--- src/rtl/data_memory_dma_pkg.sv ---
// Shared types and defaults for the data-memory DMA engine.
// Holds the FSM state encoding, transfer-mode encodings and default bus widths.
package data_memory_dma_pkg;

   localparam int DEF_ADDR_WIDTH = 8;
   localparam int DEF_DATA_WIDTH = 8;
   localparam int DEF_LEN_WIDTH  = 8;

   localparam logic MODE_COPY = 1'b0;
   localparam logic MODE_FILL = 1'b1;

   typedef enum logic [2:0] {
      ST_IDLE    = 3'd0,
      ST_READ    = 3'd1,
      ST_CAPTURE = 3'd2,
      ST_WRITE   = 3'd3,
      ST_DONE    = 3'd4
   } state_t;

endpackage

--- src/rtl/data_memory_dma.sv ---
// Block copy / block fill engine driving the DataMemory port beside the CPU.
// Strobes come from registers and are masked whenever the CPU holds the memory.
import data_memory_dma_pkg::*;

module data_memory_dma #(
   parameter int ADDR_WIDTH = DEF_ADDR_WIDTH,
   parameter int DATA_WIDTH = DEF_DATA_WIDTH,
   parameter int LEN_WIDTH  = DEF_LEN_WIDTH
) (
   input  logic                  clock,
   input  logic                  reset,
   input  logic                  start,
   input  logic                  mode,
   input  logic [ADDR_WIDTH-1:0] srcAddr,
   input  logic [ADDR_WIDTH-1:0] dstAddr,
   input  logic [LEN_WIDTH-1:0]  length,
   input  logic [DATA_WIDTH-1:0] fillValue,
   input  logic                  cpuHold,
   output logic                  busy,
   output logic                  done,
   output logic [ADDR_WIDTH-1:0] address,
   output logic [DATA_WIDTH-1:0] writeData,
   output logic                  MemRead,
   output logic                  MemWrite,
   input  logic [DATA_WIDTH-1:0] dataOut
);

   state_t                r_state;
   state_t                w_next_state;

   logic                  r_mode;
   logic [ADDR_WIDTH-1:0] r_src;
   logic [ADDR_WIDTH-1:0] r_dst;
   logic [LEN_WIDTH-1:0]  r_len;
   logic [DATA_WIDTH-1:0] r_fill;
   logic [LEN_WIDTH-1:0]  r_index;
   logic [DATA_WIDTH-1:0] r_buffer;
   logic [ADDR_WIDTH-1:0] r_address;
   logic [DATA_WIDTH-1:0] r_write_data;
   logic                  r_mem_read;
   logic                  r_mem_write;
   logic                  r_busy;
   logic                  r_done;

   logic                  w_start;
   logic                  w_mode;
   logic [ADDR_WIDTH-1:0] w_src;
   logic [ADDR_WIDTH-1:0] w_dst;
   logic [LEN_WIDTH-1:0]  w_len;
   logic [DATA_WIDTH-1:0] w_fill;
   logic [LEN_WIDTH-1:0]  w_index_inc;
   logic [LEN_WIDTH-1:0]  w_index_next;
   logic [DATA_WIDTH-1:0] w_buffer_next;
   logic                  w_last;
   logic [ADDR_WIDTH-1:0] w_address_next;
   logic [DATA_WIDTH-1:0] w_write_data_next;
   logic                  w_mem_read_next;
   logic                  w_mem_write_next;

   // start only counts in IDLE; operands are taken straight from the inputs on that edge
   always_comb begin
      w_start       = (r_state == ST_IDLE) && start;
      w_mode        = w_start ? mode      : r_mode;
      w_src         = w_start ? srcAddr   : r_src;
      w_dst         = w_start ? dstAddr   : r_dst;
      w_len         = w_start ? length    : r_len;
      w_fill        = w_start ? fillValue : r_fill;
      w_index_inc   = r_index + LEN_WIDTH'(1);
      w_last        = (w_index_inc == r_len);
      w_buffer_next = (r_state == ST_CAPTURE) ? dataOut : r_buffer;
      if (w_start) begin
         w_index_next = {LEN_WIDTH{1'b0}};
      end else if ((r_state == ST_WRITE) && !cpuHold) begin
         w_index_next = w_index_inc;
      end else begin
         w_index_next = r_index;
      end
   end

   // State register
   always_ff @(posedge clock) begin
      if (reset) begin
         r_state <= ST_IDLE;
      end else begin
         r_state <= w_next_state;
      end
   end

   // Next-state logic
   always_comb begin
      w_next_state = r_state;
      case (r_state)
         ST_IDLE: begin
            if (!start) begin
               w_next_state = ST_IDLE;
            end else if (length == {LEN_WIDTH{1'b0}}) begin
               w_next_state = ST_DONE;
            end else if (mode == MODE_FILL) begin
               w_next_state = ST_WRITE;
            end else begin
               w_next_state = ST_READ;
            end
         end
         ST_READ:    w_next_state = cpuHold ? ST_READ : ST_CAPTURE;
         ST_CAPTURE: w_next_state = ST_WRITE;
         ST_WRITE: begin
            if (cpuHold) begin
               w_next_state = ST_WRITE;
            end else if (w_last) begin
               w_next_state = ST_DONE;
            end else if (r_mode == MODE_FILL) begin
               w_next_state = ST_WRITE;
            end else begin
               w_next_state = ST_READ;
            end
         end
         ST_DONE:    w_next_state = ST_IDLE;
         default:    w_next_state = ST_IDLE;
      endcase
   end

   // Output logic: bus values for the cycle spent in the next state
   always_comb begin
      w_address_next    = r_address;
      w_write_data_next = r_write_data;
      w_mem_read_next   = 1'b0;
      w_mem_write_next  = 1'b0;
      case (w_next_state)
         ST_READ: begin
            w_address_next  = w_src + ADDR_WIDTH'(w_index_next);
            w_mem_read_next = 1'b1;
         end
         ST_WRITE: begin
            w_address_next    = w_dst + ADDR_WIDTH'(w_index_next);
            w_write_data_next = (w_mode == MODE_FILL) ? w_fill : w_buffer_next;
            w_mem_write_next  = 1'b1;
         end
         default: begin
            w_address_next = r_address;
         end
      endcase
   end

   // Operand latches, index counter, capture buffer and registered bus outputs
   always_ff @(posedge clock) begin
      if (reset) begin
         r_mode       <= MODE_COPY;
         r_src        <= {ADDR_WIDTH{1'b0}};
         r_dst        <= {ADDR_WIDTH{1'b0}};
         r_len        <= {LEN_WIDTH{1'b0}};
         r_fill       <= {DATA_WIDTH{1'b0}};
         r_index      <= {LEN_WIDTH{1'b0}};
         r_buffer     <= {DATA_WIDTH{1'b0}};
         r_address    <= {ADDR_WIDTH{1'b0}};
         r_write_data <= {DATA_WIDTH{1'b0}};
         r_mem_read   <= 1'b0;
         r_mem_write  <= 1'b0;
         r_busy       <= 1'b0;
         r_done       <= 1'b0;
      end else begin
         r_mode       <= w_mode;
         r_src        <= w_src;
         r_dst        <= w_dst;
         r_len        <= w_len;
         r_fill       <= w_fill;
         r_index      <= w_index_next;
         r_buffer     <= w_buffer_next;
         r_address    <= w_address_next;
         r_write_data <= w_write_data_next;
         r_mem_read   <= w_mem_read_next;
         r_mem_write  <= w_mem_write_next;
         r_busy       <= (w_next_state != ST_IDLE);
         r_done       <= (w_next_state == ST_DONE);
      end
   end

   // A held READ/WRITE keeps its strobe register set; the CPU mask keeps the bus quiet
   assign MemRead   = r_mem_read  & ~cpuHold;
   assign MemWrite  = r_mem_write & ~cpuHold;
   assign address   = r_address;
   assign writeData = r_write_data;
   assign busy      = r_busy;
   assign done      = r_done;

endmodule

--- config.mk ---
export PLATFORM = ihp-sg13g2
export DESIGN_NAME = data_memory_dma
export DESIGN_NICKNAME = d
export VERILOG_FILES = /design/src/rtl/data_memory_dma_pkg.sv /design/src/rtl/data_memory_dma.sv
export SDC_FILE = /design/constraint.sdc
export NUM_CORES = 1
export LEC_CHECK = 0
export BUFFER_PORTS_ARGS = -buffer_cell sg13g2_buf_2
export CAP_MARGIN = 20
export CORE_MARGIN = 20
export CORE_UTILIZATION = 40
export DETAILED_ROUTE_END_ITERATION = 16
export HOLD_SLACK_MARGIN = 0.06
export SLEW_MARGIN = 15
export SYNTH_ARGS = -nofsm -noshare
export SYNTH_HDL_FRONTEND = slang
export SYNTH_SLANG_ARGS = --single-unit
--- constraint.sdc ---
create_clock -name clock -period 2 [get_ports clock]
set_clock_uncertainty 0.15 [all_clocks]
set_input_delay 0.1 -clock clock [delete_from_list [all_inputs] [get_ports clock]]
set_output_delay 0.1 -clock clock [all_outputs]
set_load 0.05 [all_outputs]
==> results of run 1 <==
## layout make-up
type | instances | area share, %
clock buffer | 23 | 6.91
clock inverter | 9 | 0.427
inverter | 7 | 0.348
multi-input combinational | 352 | 34.5
sequential | 71 | 30.4
tie | 71 | 4.49
timing repair buffer | 273 | 22.9
## cell families (layout without fill, tap and decap cells)
group / after synthesis / in the layout / synth area share (%)
compound gates: 63 / 63 / 8.16
xor+xnor: 28 / 28 / 5.22
buf+inv: 40 / 312 / 5.22
flops: 71 / 71 / 44.7
mux: 47 / 47 / 12.0
other cells: 1 / 71 / 0.0933
simple gates: 214 / 214 / 24.6
## how the worst max path moves through the flow
stage                    start    endpoint  slack, ns  cells after the start
finish              r_state[0]  r_index[0]      -0.27                     24
floorplan           r_state[2]  address[6]      -0.10                     15
CTS                 r_index[2]  address[5]      -0.18                     15
global route        r_state[0]  address[5]      -0.37                     17
global placement    r_index[1]  address[5]      -0.21                     13
detailed placement  r_index[1]  address[5]      -0.31                     13
## Yosys cell counts (10+ instances only)
cell	number
a21oi_1	34
and2_1	16
buf_1	21
dfrbpq_1	71
mux2_1	43
nand2_1	63
nand3_1	10
nor2_1	20
nor2b_1	45
nor3_1	17
o21ai_1	13
xnor2_1	18
xor2_1	10
## routing by layer
metal,vias up,track usage [%],part of all wire (%)
Metal5,-,0,0
Metal2,1887,18.8,55
Metal4,0,0,2.7
Metal3,76,11.5,42
Metal1,2254,-,-
## power breakdown
group,switching [W],internal [W]
Clock,0.000516,0.00124
Combinational,0.000501,0.000522
Sequential,0.0000419,0.00209
## what timing repair did
action                                  4_1_cts  5_1_grt
endpoints found under the setup margin       11       22
endpoints found under the hold margin        59        0
resized for setup                            13       23
setup buffers                                37       19
hold buffers                                 44        0
pin swaps                                    18       20
## metrics by stage
step	setup TNS (ns)	utilization, %	setup slack [ns]	hold slack [ns]
global placement	-1.02	49.5	-0.206	0.130
detailed placement	-1.62	49.5	-0.305	0.140
CTS	-0.937	59.2	-0.176	0.0898
finish	-1.02	60.6	-0.270	0.120
global route	-2.25	60.6	-0.365	0.133
floorplan	-0.162	-	-0.105	0.0558
## registers in the layout, summed over array words and instances, names as in the netlist
signal       count
address          8
r_mem_write      1
r_mem_read       1
busy             1
writeData        8
r_mode           1
r_state          3
r_dst            8
r_len            8
r_src            8
r_buffer         8
r_index          8
r_fill           8
## worst max-delay path, delay by kind of cell (launching register included)
family / cells / cell delay [ns]
AND/OR/NAND/NOR: 2 / 0.20
AO/OA/AOI/OAI: 2 / 0.22
flip-flops: 1 / 0.18
buffers and inverters: 20 / 1.40
==> flow_summary.toml, run 1 <==
[routing]
wl_mm = 17.3
wl_metal3_mm = 7.26
via_per_inst = 5.23
drc = 0
wire_per_inst_um = 21.5
vias = 4217
dr.pass1.iters = 4
first_iter_violations = 148
dr_wl_metal4_um = 472
antenna_left = 0
drt-metal2-wl_mm = 9.57

[worst_setup_path]
cp-start-kind = "flop"
crit_required_ns = 2.02
critical_path.max_fanout = 6
critical_path_class = "flop to flop"
critPathArrivalTime_ns = 2.29
r2r_slack_ns = -0.27
crit_slowest_cell = "dfrbpq_1"
path_common_cell = "buf_1"
rr_startpoint = "r_state[0]"
r2r_end = "r_index[0]"
rr_worst_depth = 24
endpoint_kind = "flop"
slowest_delay_ns = 0.18
path_cells = "nor2b_2, buf_2, a22oi_1, o21ai_1, buf_1, buf_1, buf_1, buf_1, buf_1, buf_1, buf_1, buf_1, buf_1, buf_1, buf_1, buf_1, buf_1, buf_1, buf_1, buf_1, buf_1, buf_1, buf_1, nor2_1"

[sta]
drv_fanout = 1
fmax_mhz = 441
drv_slew = 0
post-route-min-period_ns = 2.27
slew_headroom_pct = 88.9
worst_slack_ns = -0.270
finalSetupViolations = 7
period_share_pct = 113
rsz0062_at_grt = "yes"
worstMarginPinSlew_ns = 0.278
hold_viol = 0

[die]
core_mm2 = 0.0189
fp-row-count = 36
die-area_mm2 = 0.0322
tap_cells = 0
chipHeight_um = 179
die_w_um = 179
start_util_pct = 41.1
io_pins = 65

[yosys]
synthCells = 464
yosysSeqAreaShare_pct = 44.7
ys.flop_type = "dfrbpq_1"
synth_area_mm2 = 0.00778
synth_area_leaders = "dfrbpq_1 (45%), mux2_1 (10%), nand2_1 (5.9%)"
synth_top_area_cell = "dfrbpq_1"
ys_types = 36
ys_ff_latch = 71
synth_warnings = 1
synth_top_cell_area_share_pct = 44.7
syn_area_per_cell_um2 = 16.8

[layout]
regArea_mm2 = 0.00349
n_antenna_cell = 0
fill_cells = 985
final_cell_mix = "buf_1 (143), buf_2 (86), tiehi (71)"
final_cell_area_mm2 = 0.0115
layout_commonest_cell = "buf_1"
drive_above_1_share_pct = 17.4
final_cells = 806
nets = 838
multiInputGateArea_mm2 = 0.00396
area_delta_synth_final_pct = 47.5

[pwr]
p_leak_nw = 548
finalPower_w = 0.00491
irDropWorstVdd_mv = 10.6
p_per_area_mw_per_mm2 = 428

[worst_hold_path]
hold_path_class = "input pin to flop"
hold_depth = 6
hp-start = "length[2]"
min_to = "r_state[2]"

[clocking]
cts_buffers = 17
clk_latency_ns = 0.29
htreeDepth = 4
cts_tree = "built"
clockBufferDepth = 2
cts_sinks = 71
cts_root_buf = "buf_8"
clkTransAtPathRegs_ns = 0.03

[global_route]
grt_start_max_net_pins = 17
grt_pass1_vias = 4448
grt_pass1_wl_mm = 27.3
antenna_found_initial = 0
overflow = 0
grt_use_total_pct = 7.37

[status]
status = "finished with violations"
violations = "max-fanout violations, negative setup slack"

[placement]
hpwl_mm = 12.7
dp.cells = 679
placed_area_mm2 = 0.00938
io_buffers = 64
place_congestion = 0.496

[run]
cap_violations = 0
(Power assumes the default switching activity.)
==> inputs of run 2 (changes only) <==
--- a/config.mk
+++ b/config.mk
@@ -11,6 +11,7 @@
 export CORE_UTILIZATION = 40
 export DETAILED_ROUTE_END_ITERATION = 16
 export HOLD_SLACK_MARGIN = 0.06
+export PLACE_DENSITY = 0.72
 export SLEW_MARGIN = 15
 export SYNTH_ARGS = -nofsm -noshare
 export SYNTH_HDL_FRONTEND = slang
==> run 2 against run 1 <==
The flow still finishes with violations (max-fanout violations, negative setup slack). Design area decreased by 0.32%. Die area unchanged. Register-to-register slack got worse by 0.05 ns. Sequential power about the same. Critical endpoint is now address[6]. Highest routed layer unchanged.
==> flow_summary.toml, run 2 (same netlist as run 1, synthesis figures left out) <==
[status]
status = "finished with violations"
violations = "max-fanout violations, negative setup slack"

[sta]
drv_fanout = 1
worst_slack_ns = -0.324
drv_slew = 0
slew_headroom_pct = 88.7
hold_viol = 0
worstMarginPinSlew_ns = 0.282
finalSetupViolations = 6
post-route-min-period_ns = 2.32
hold_ws_ns = 0.0979
fmax_mhz = 430
rsz0062_at_grt = "yes"
period_share_pct = 116

[global_route]
grt_start_max_net_pins = 17
grt_use_total_pct = 7.55
grt_pass1_wl_mm = 27.7
antenna_found_initial = 0
grt_pass1_vias = 4478
overflow = 0

[worst_setup_path]
critical_path.max_fanout = 5
crit_required_ns = 2.01
cp-start-kind = "flop"
critPathArrivalTime_ns = 2.33
crit_slowest_cell = "and4_2"
crit_buf_inv = 3
path_cells = "and4_2, buf_1, a221oi_1, nor3_2, nor2_2, a21oi_2, buf_8, buf_16, mux2_1, mux2_1, xor2_1, or4_1, nand4_1, nor3_2"
endpoint_kind = "flop"
crit_family = "simple AND/OR/NAND/NOR gates"
critical_path_class = "flop to flop"
slowest_delay_ns = 0.24

[layout]
fill_cells = 983
drive_above_1_share_pct = 17.6
area_delta_synth_final_pct = 47.0
layout_commonest_cell = "buf_1"
nets = 824
multiInputGateArea_mm2 = 0.00397
final_util_pct = 60.4
final_cell_mix = "buf_1 (117), buf_2 (83), tiehi (71)"
n_antenna_cell = 0
regArea_mm2 = 0.00349

[placement]
place_congestion = 0.521
hpwl_mm = 12.6
io_buffers = 64

[die]
core_mm2 = 0.0189
tap_cells = 0
chipHeight_um = 179
io_pins = 65
die_w_um = 179
start_util_pct = 41.1
die-area_mm2 = 0.0322
fp-row-count = 36

[clocking]
cts_tree = "built"
clockBufferDepth = 2
clk_latency_ns = 0.30
cts_root_buf = "buf_8"
cts_sinks = 71
htreeDepth = 4
clkTransAtPathRegs_ns = 0.03
cts_buffers = 17

[routing]
via_per_inst = 5.51
first_iter_violations = 201
drt-metal2-wl_mm = 9.54
drc = 0
dr.pass1.iters = 4
vias = 4330
wire_per_inst_um = 22.5
wl_metal3_mm = 7.23
antenna_left = 0
dr_wl_metal4_um = 907
wl_mm = 17.7

[pwr]
p_per_area_mw_per_mm2 = 430
irDropWorstVdd_mv = 6.82
p_leak_nw = 553

[worst_hold_path]
hold_path_class = "input pin to flop"

[run]
cap_violations = 0
[run 2: changes by cell type in the layout (fill, tap and decap cells not counted), sizes merged]
cell,previous run,this run
buf,252,224
dlygate4sd3,44,52
[run 2: where the power goes]
group	total, W	switching [W]	internal (W)
sequential	0.00213	0.0000435	0.00209
clock	0.00172	0.000515	0.00121
combinational	0.00106	0.000511	0.000552
[run 2: per-stage QoR]
stage | TNS (ns) | worst slack [ns] | cell area, µm² | std cells | power, W
finish | -1.21 | -0.324 | 11400 | 786 | 0.00492
global route | -2.29 | -0.487 | 11400 | 786 | 0.00509
CTS | -0.879 | -0.238 | 11200 | 774 | 0.00487
detailed placement | -1.41 | -0.263 | 9410 | 683 | 0.00302
global placement | -0.908 | -0.186 | 9410 | 683 | 0.00299
floorplan | -0.162 | -0.105 | 8300 | 534 | 0.00276
[run 2: final timing paths]
check              from         end  slack, ns  cells past startpoint
min reg2reg  address[4]  address[4]       0.15                      2
max          r_index[2]  address[6]      -0.32                     14
min           length[2]  r_state[2]        0.1                      6
max reg2reg  r_index[2]  address[6]      -0.32                     14
[run 2: final cells by class]
class                           count  area share (%)
Clock buffer                       17            6.55
Tie cell                           71            4.51
Inverter                            7           0.349
Clock inverter                      9           0.428
Sequential cell                    71            30.5
Multi-Input combinational cell    352            34.7
Timing Repair Buffer              259            23.0
[run 2: worst register-to-register path: cells and delay by family (launching register included)]
family / cells / stage delay (ns)
XOR/XNOR: 1 / 0.16
buffers and inverters: 3 / 0.28
AND/OR/NAND/NOR: 6 / 0.83
AO/OA/AOI/OAI: 2 / 0.24
flip-flops: 1 / 0.21
multiplexers: 2 / 0.32
[run 2: timing repair]
action | CTS | global route
hold endpoints to repair | 55 | 4
hold buffers | 51 | 1
gates resized for setup | 13 | 20
endpoints found under the setup margin | 14 | 18
pin swaps | 19 | 24
setup buffers | 14 | 15
[run 2: routing by layer]
layer   global-route usage [%]  share of wire (%)
Metal4                   0.242                5.1
Metal2                    19.8                 54
Metal3                    11.2                 41
Metal5                       0                  0
==> inputs of run 3 (changes only) <==
--- a/config.mk
+++ b/config.mk
@@ -7,7 +7,7 @@
 export LEC_CHECK = 0
 export BUFFER_PORTS_ARGS = -buffer_cell sg13g2_buf_2
 export CAP_MARGIN = 20
-export CORE_MARGIN = 20
+export CORE_MARGIN = 35
 export CORE_UTILIZATION = 40
 export DETAILED_ROUTE_END_ITERATION = 16
 export HOLD_SLACK_MARGIN = 0.06
==> run 3 against run 2 <==
The run ends with negative hold slack, max-fanout violations, negative setup slack unresolved. Die area increased by 36%. Routed wire length up 2.6%. Sequential power about the same. Fmax up 1.3%. Count of clock-buffer cells in the layout is the same. Critical path depth is 2 higher. Non-clock buffer count grew 7. Power is essentially flat. Utilization up 0.37 points. Combinational power about the same. Setup slack improved by 0.029 ns. Largest cell class unchanged.
==> flow_summary.toml, run 3 (same netlist as run 1, synthesis figures left out) <==
[routing]
dr.pass1.iters = 4
dr_wl_metal4_um = 645
drc = 0
via_per_inst = 5.27
first_iter_violations = 204
wire_per_inst_um = 22.9
wl_mm = 18.1
antenna_left = 0
vias = 4180
drt-metal2-wl_mm = 10.0
wl_metal3_mm = 7.46

[layout]
final_cell_mix = "buf_1 (121), buf_2 (86), tiehi (71)"
layout_commonest_cell = "buf_1"
area_delta_synth_final_pct = 47.9
n_antenna_cell = 0
nets = 831
fill_cells = 964
drive_above_1_share_pct = 18.5

[placement]
hpwl_mm = 13.6
io_buffers = 64
place_congestion = 0.508

[worst_hold_path]
hold_path_class = "input pin to flop"
min_to = "address[5]"
hold_depth = 2
hp-start = "reset"

[sta]
drv_fanout = 1
post-route-min-period_ns = 2.30
slew_headroom_pct = 88.5
rsz0062_at_grt = "yes"
fmax_mhz = 436
finalSetupViolations = 6
drv_slew = 0
worstMarginPinSlew_ns = 0.288
period_share_pct = 115
worst_slack_ns = -0.295
hold_viol = 3
hold_ws_ns = -0.190

[worst_setup_path]
rr_startpoint = "r_len[5]"
rr_worst_depth = 16
crit_slowest_cell = "dfrbpq_1"
slowest_delay_ns = 0.20
crit_required_ns = 2.03
crit_family = "simple AND/OR/NAND/NOR gates"
critPathArrivalTime_ns = 2.32
r2r_end = "address[7]"
cp.depth = 16
crit_buf_inv = 4
path_cells = "xnor2_1, buf_2, a21oi_2, or4_1, nor3_2, a21oi_2, buf_8, buf_16, nor2b_1, a22oi_1, nand4_1, o21ai_1, buf_2, nand2b_1, nand3_1, nand3_1"
critical_path_class = "flop to flop"
critical_path.max_fanout = 7
r2r_slack_ns = -0.30
cp-start-kind = "flop"
endpoint_kind = "flop"

[global_route]
grt_use_total_pct = 5.28
antenna_found_initial = 0
grt_start_max_net_pins = 17
overflow = 0
grt_pass1_vias = 4184
grt_pass1_wl_mm = 27.0

[die]
tap_cells = 0
chipHeight_um = 209
start_util_pct = 41.1
core_mm2 = 0.0189
die_w_um = 209
fp-row-count = 36
io_pins = 65
die-area_mm2 = 0.0439

[clocking]
cts_root_buf = "buf_8"
clockBufferDepth = 2
htreeDepth = 4
clkTransAtPathRegs_ns = 0.03
cts_hold_buf = 48
cts_sinks = 71
clk_latency_ns = 0.30
cts_tree = "built"
cts_buffers = 17

[pwr]
internal-power_w = 0.00387
p_sw_w = 0.00105
p_leak_nw = 554
clockPowerShare_pct = 34.7
p_sw_share_pct = 21.4
finalPower_w = 0.00492
p_per_area_mw_per_mm2 = 427
comb_power_share_pct = 22.1
pwr-share-seq_pct = 43.3
irDropWorstVdd_mv = 7.41

[status]
violations = "negative hold slack, max-fanout violations, negative setup slack"
status = "finished with violations"

[run]
cap_violations = 0
==> run 3: changes by cell type in the layout (fill, tap and decap cells not counted), sizes merged <==
cell         delta
buf            +11
dlygate4sd3     -4
==> run 3: area by class of cell <==
| type | count | area [µm²] | share of cell area, % |
|---|---|---|---|
| Clock buffer | 17 | 749 | 6.51 |
| Multi-Input combinational cell | 352 | 3980 | 34.6 |
| Tie cell | 71 | 515 | 4.48 |
| Sequential cell | 71 | 3490 | 30.3 |
| Timing Repair Buffer | 266 | 2690 | 23.3 |
| Inverter | 7 | 39.9 | 0.347 |
| Clock inverter | 9 | 49.0 | 0.426 |
==> run 3: worst reg2reg max path: cells and delay by family, from the launching register on <==
| family | cells | stage delay, ns |
|---|---|---|
| compound gates | 4 | 0.42 |
| xor+xnor | 1 | 0.14 |
| buf+inv | 4 | 0.47 |
| flops | 1 | 0.20 |
| simple gates | 7 | 0.81 |
==> run 3: metal layers <==
layer / global-route usage, % / share of wire [%]
Metal2: 13.3 / 55
Metal3: 8.29 / 41
Metal4: 0.107 / 3.6
Metal5: 0 / 0
==> run 3: repair_timing <==
action / in CTS / in global routing
hold endpoints to repair: 51 / 3
resized for setup: 20 / 23
setup buffers: 21 / 20
pin swaps: 37 / 22
endpoints found under the setup margin: 16 / 20
==> run 3: worst max path at each step <==
stage                          start    endpoint
after floorplan           r_state[2]  address[6]
after global placement    r_index[2]  address[5]
after detailed placement   length[3]  address[6]
after CTS                 r_index[1]  address[5]
after global routing      r_index[1]  address[5]
final                       r_len[5]  address[7]
==> run 3: stage by stage <==
| stage | TNS (ns) | std cells | cell area (µm²) | setup WS, ns | util, % |
|---|---|---|---|---|---|
| final | -1.26 | 793 | 11500 | -0.295 | 60.8 |
| after global routing | -2.37 | 793 | 11500 | -0.416 | 60.8 |
| after CTS | -0.662 | 774 | 11200 | -0.150 | 59.2 |
| after detailed placement | -1.75 | 684 | 9430 | -0.278 | 49.8 |
| after global placement | -0.771 | 684 | 9430 | -0.172 | 49.8 |
| after floorplan | -0.162 | 534 | 8300 | -0.105 | - |
==> run 3: power groups by stage <==
stage	registers, W	logic (W)	clock network (W)
floorplan	0.00220	0.000559	0
global placement	0.00214	0.000867	0
detailed placement	0.00215	0.000885	0
CTS	0.00213	0.000992	0.00174
global route	0.00214	0.00117	0.00180
finish	0.00213	0.00109	0.00170
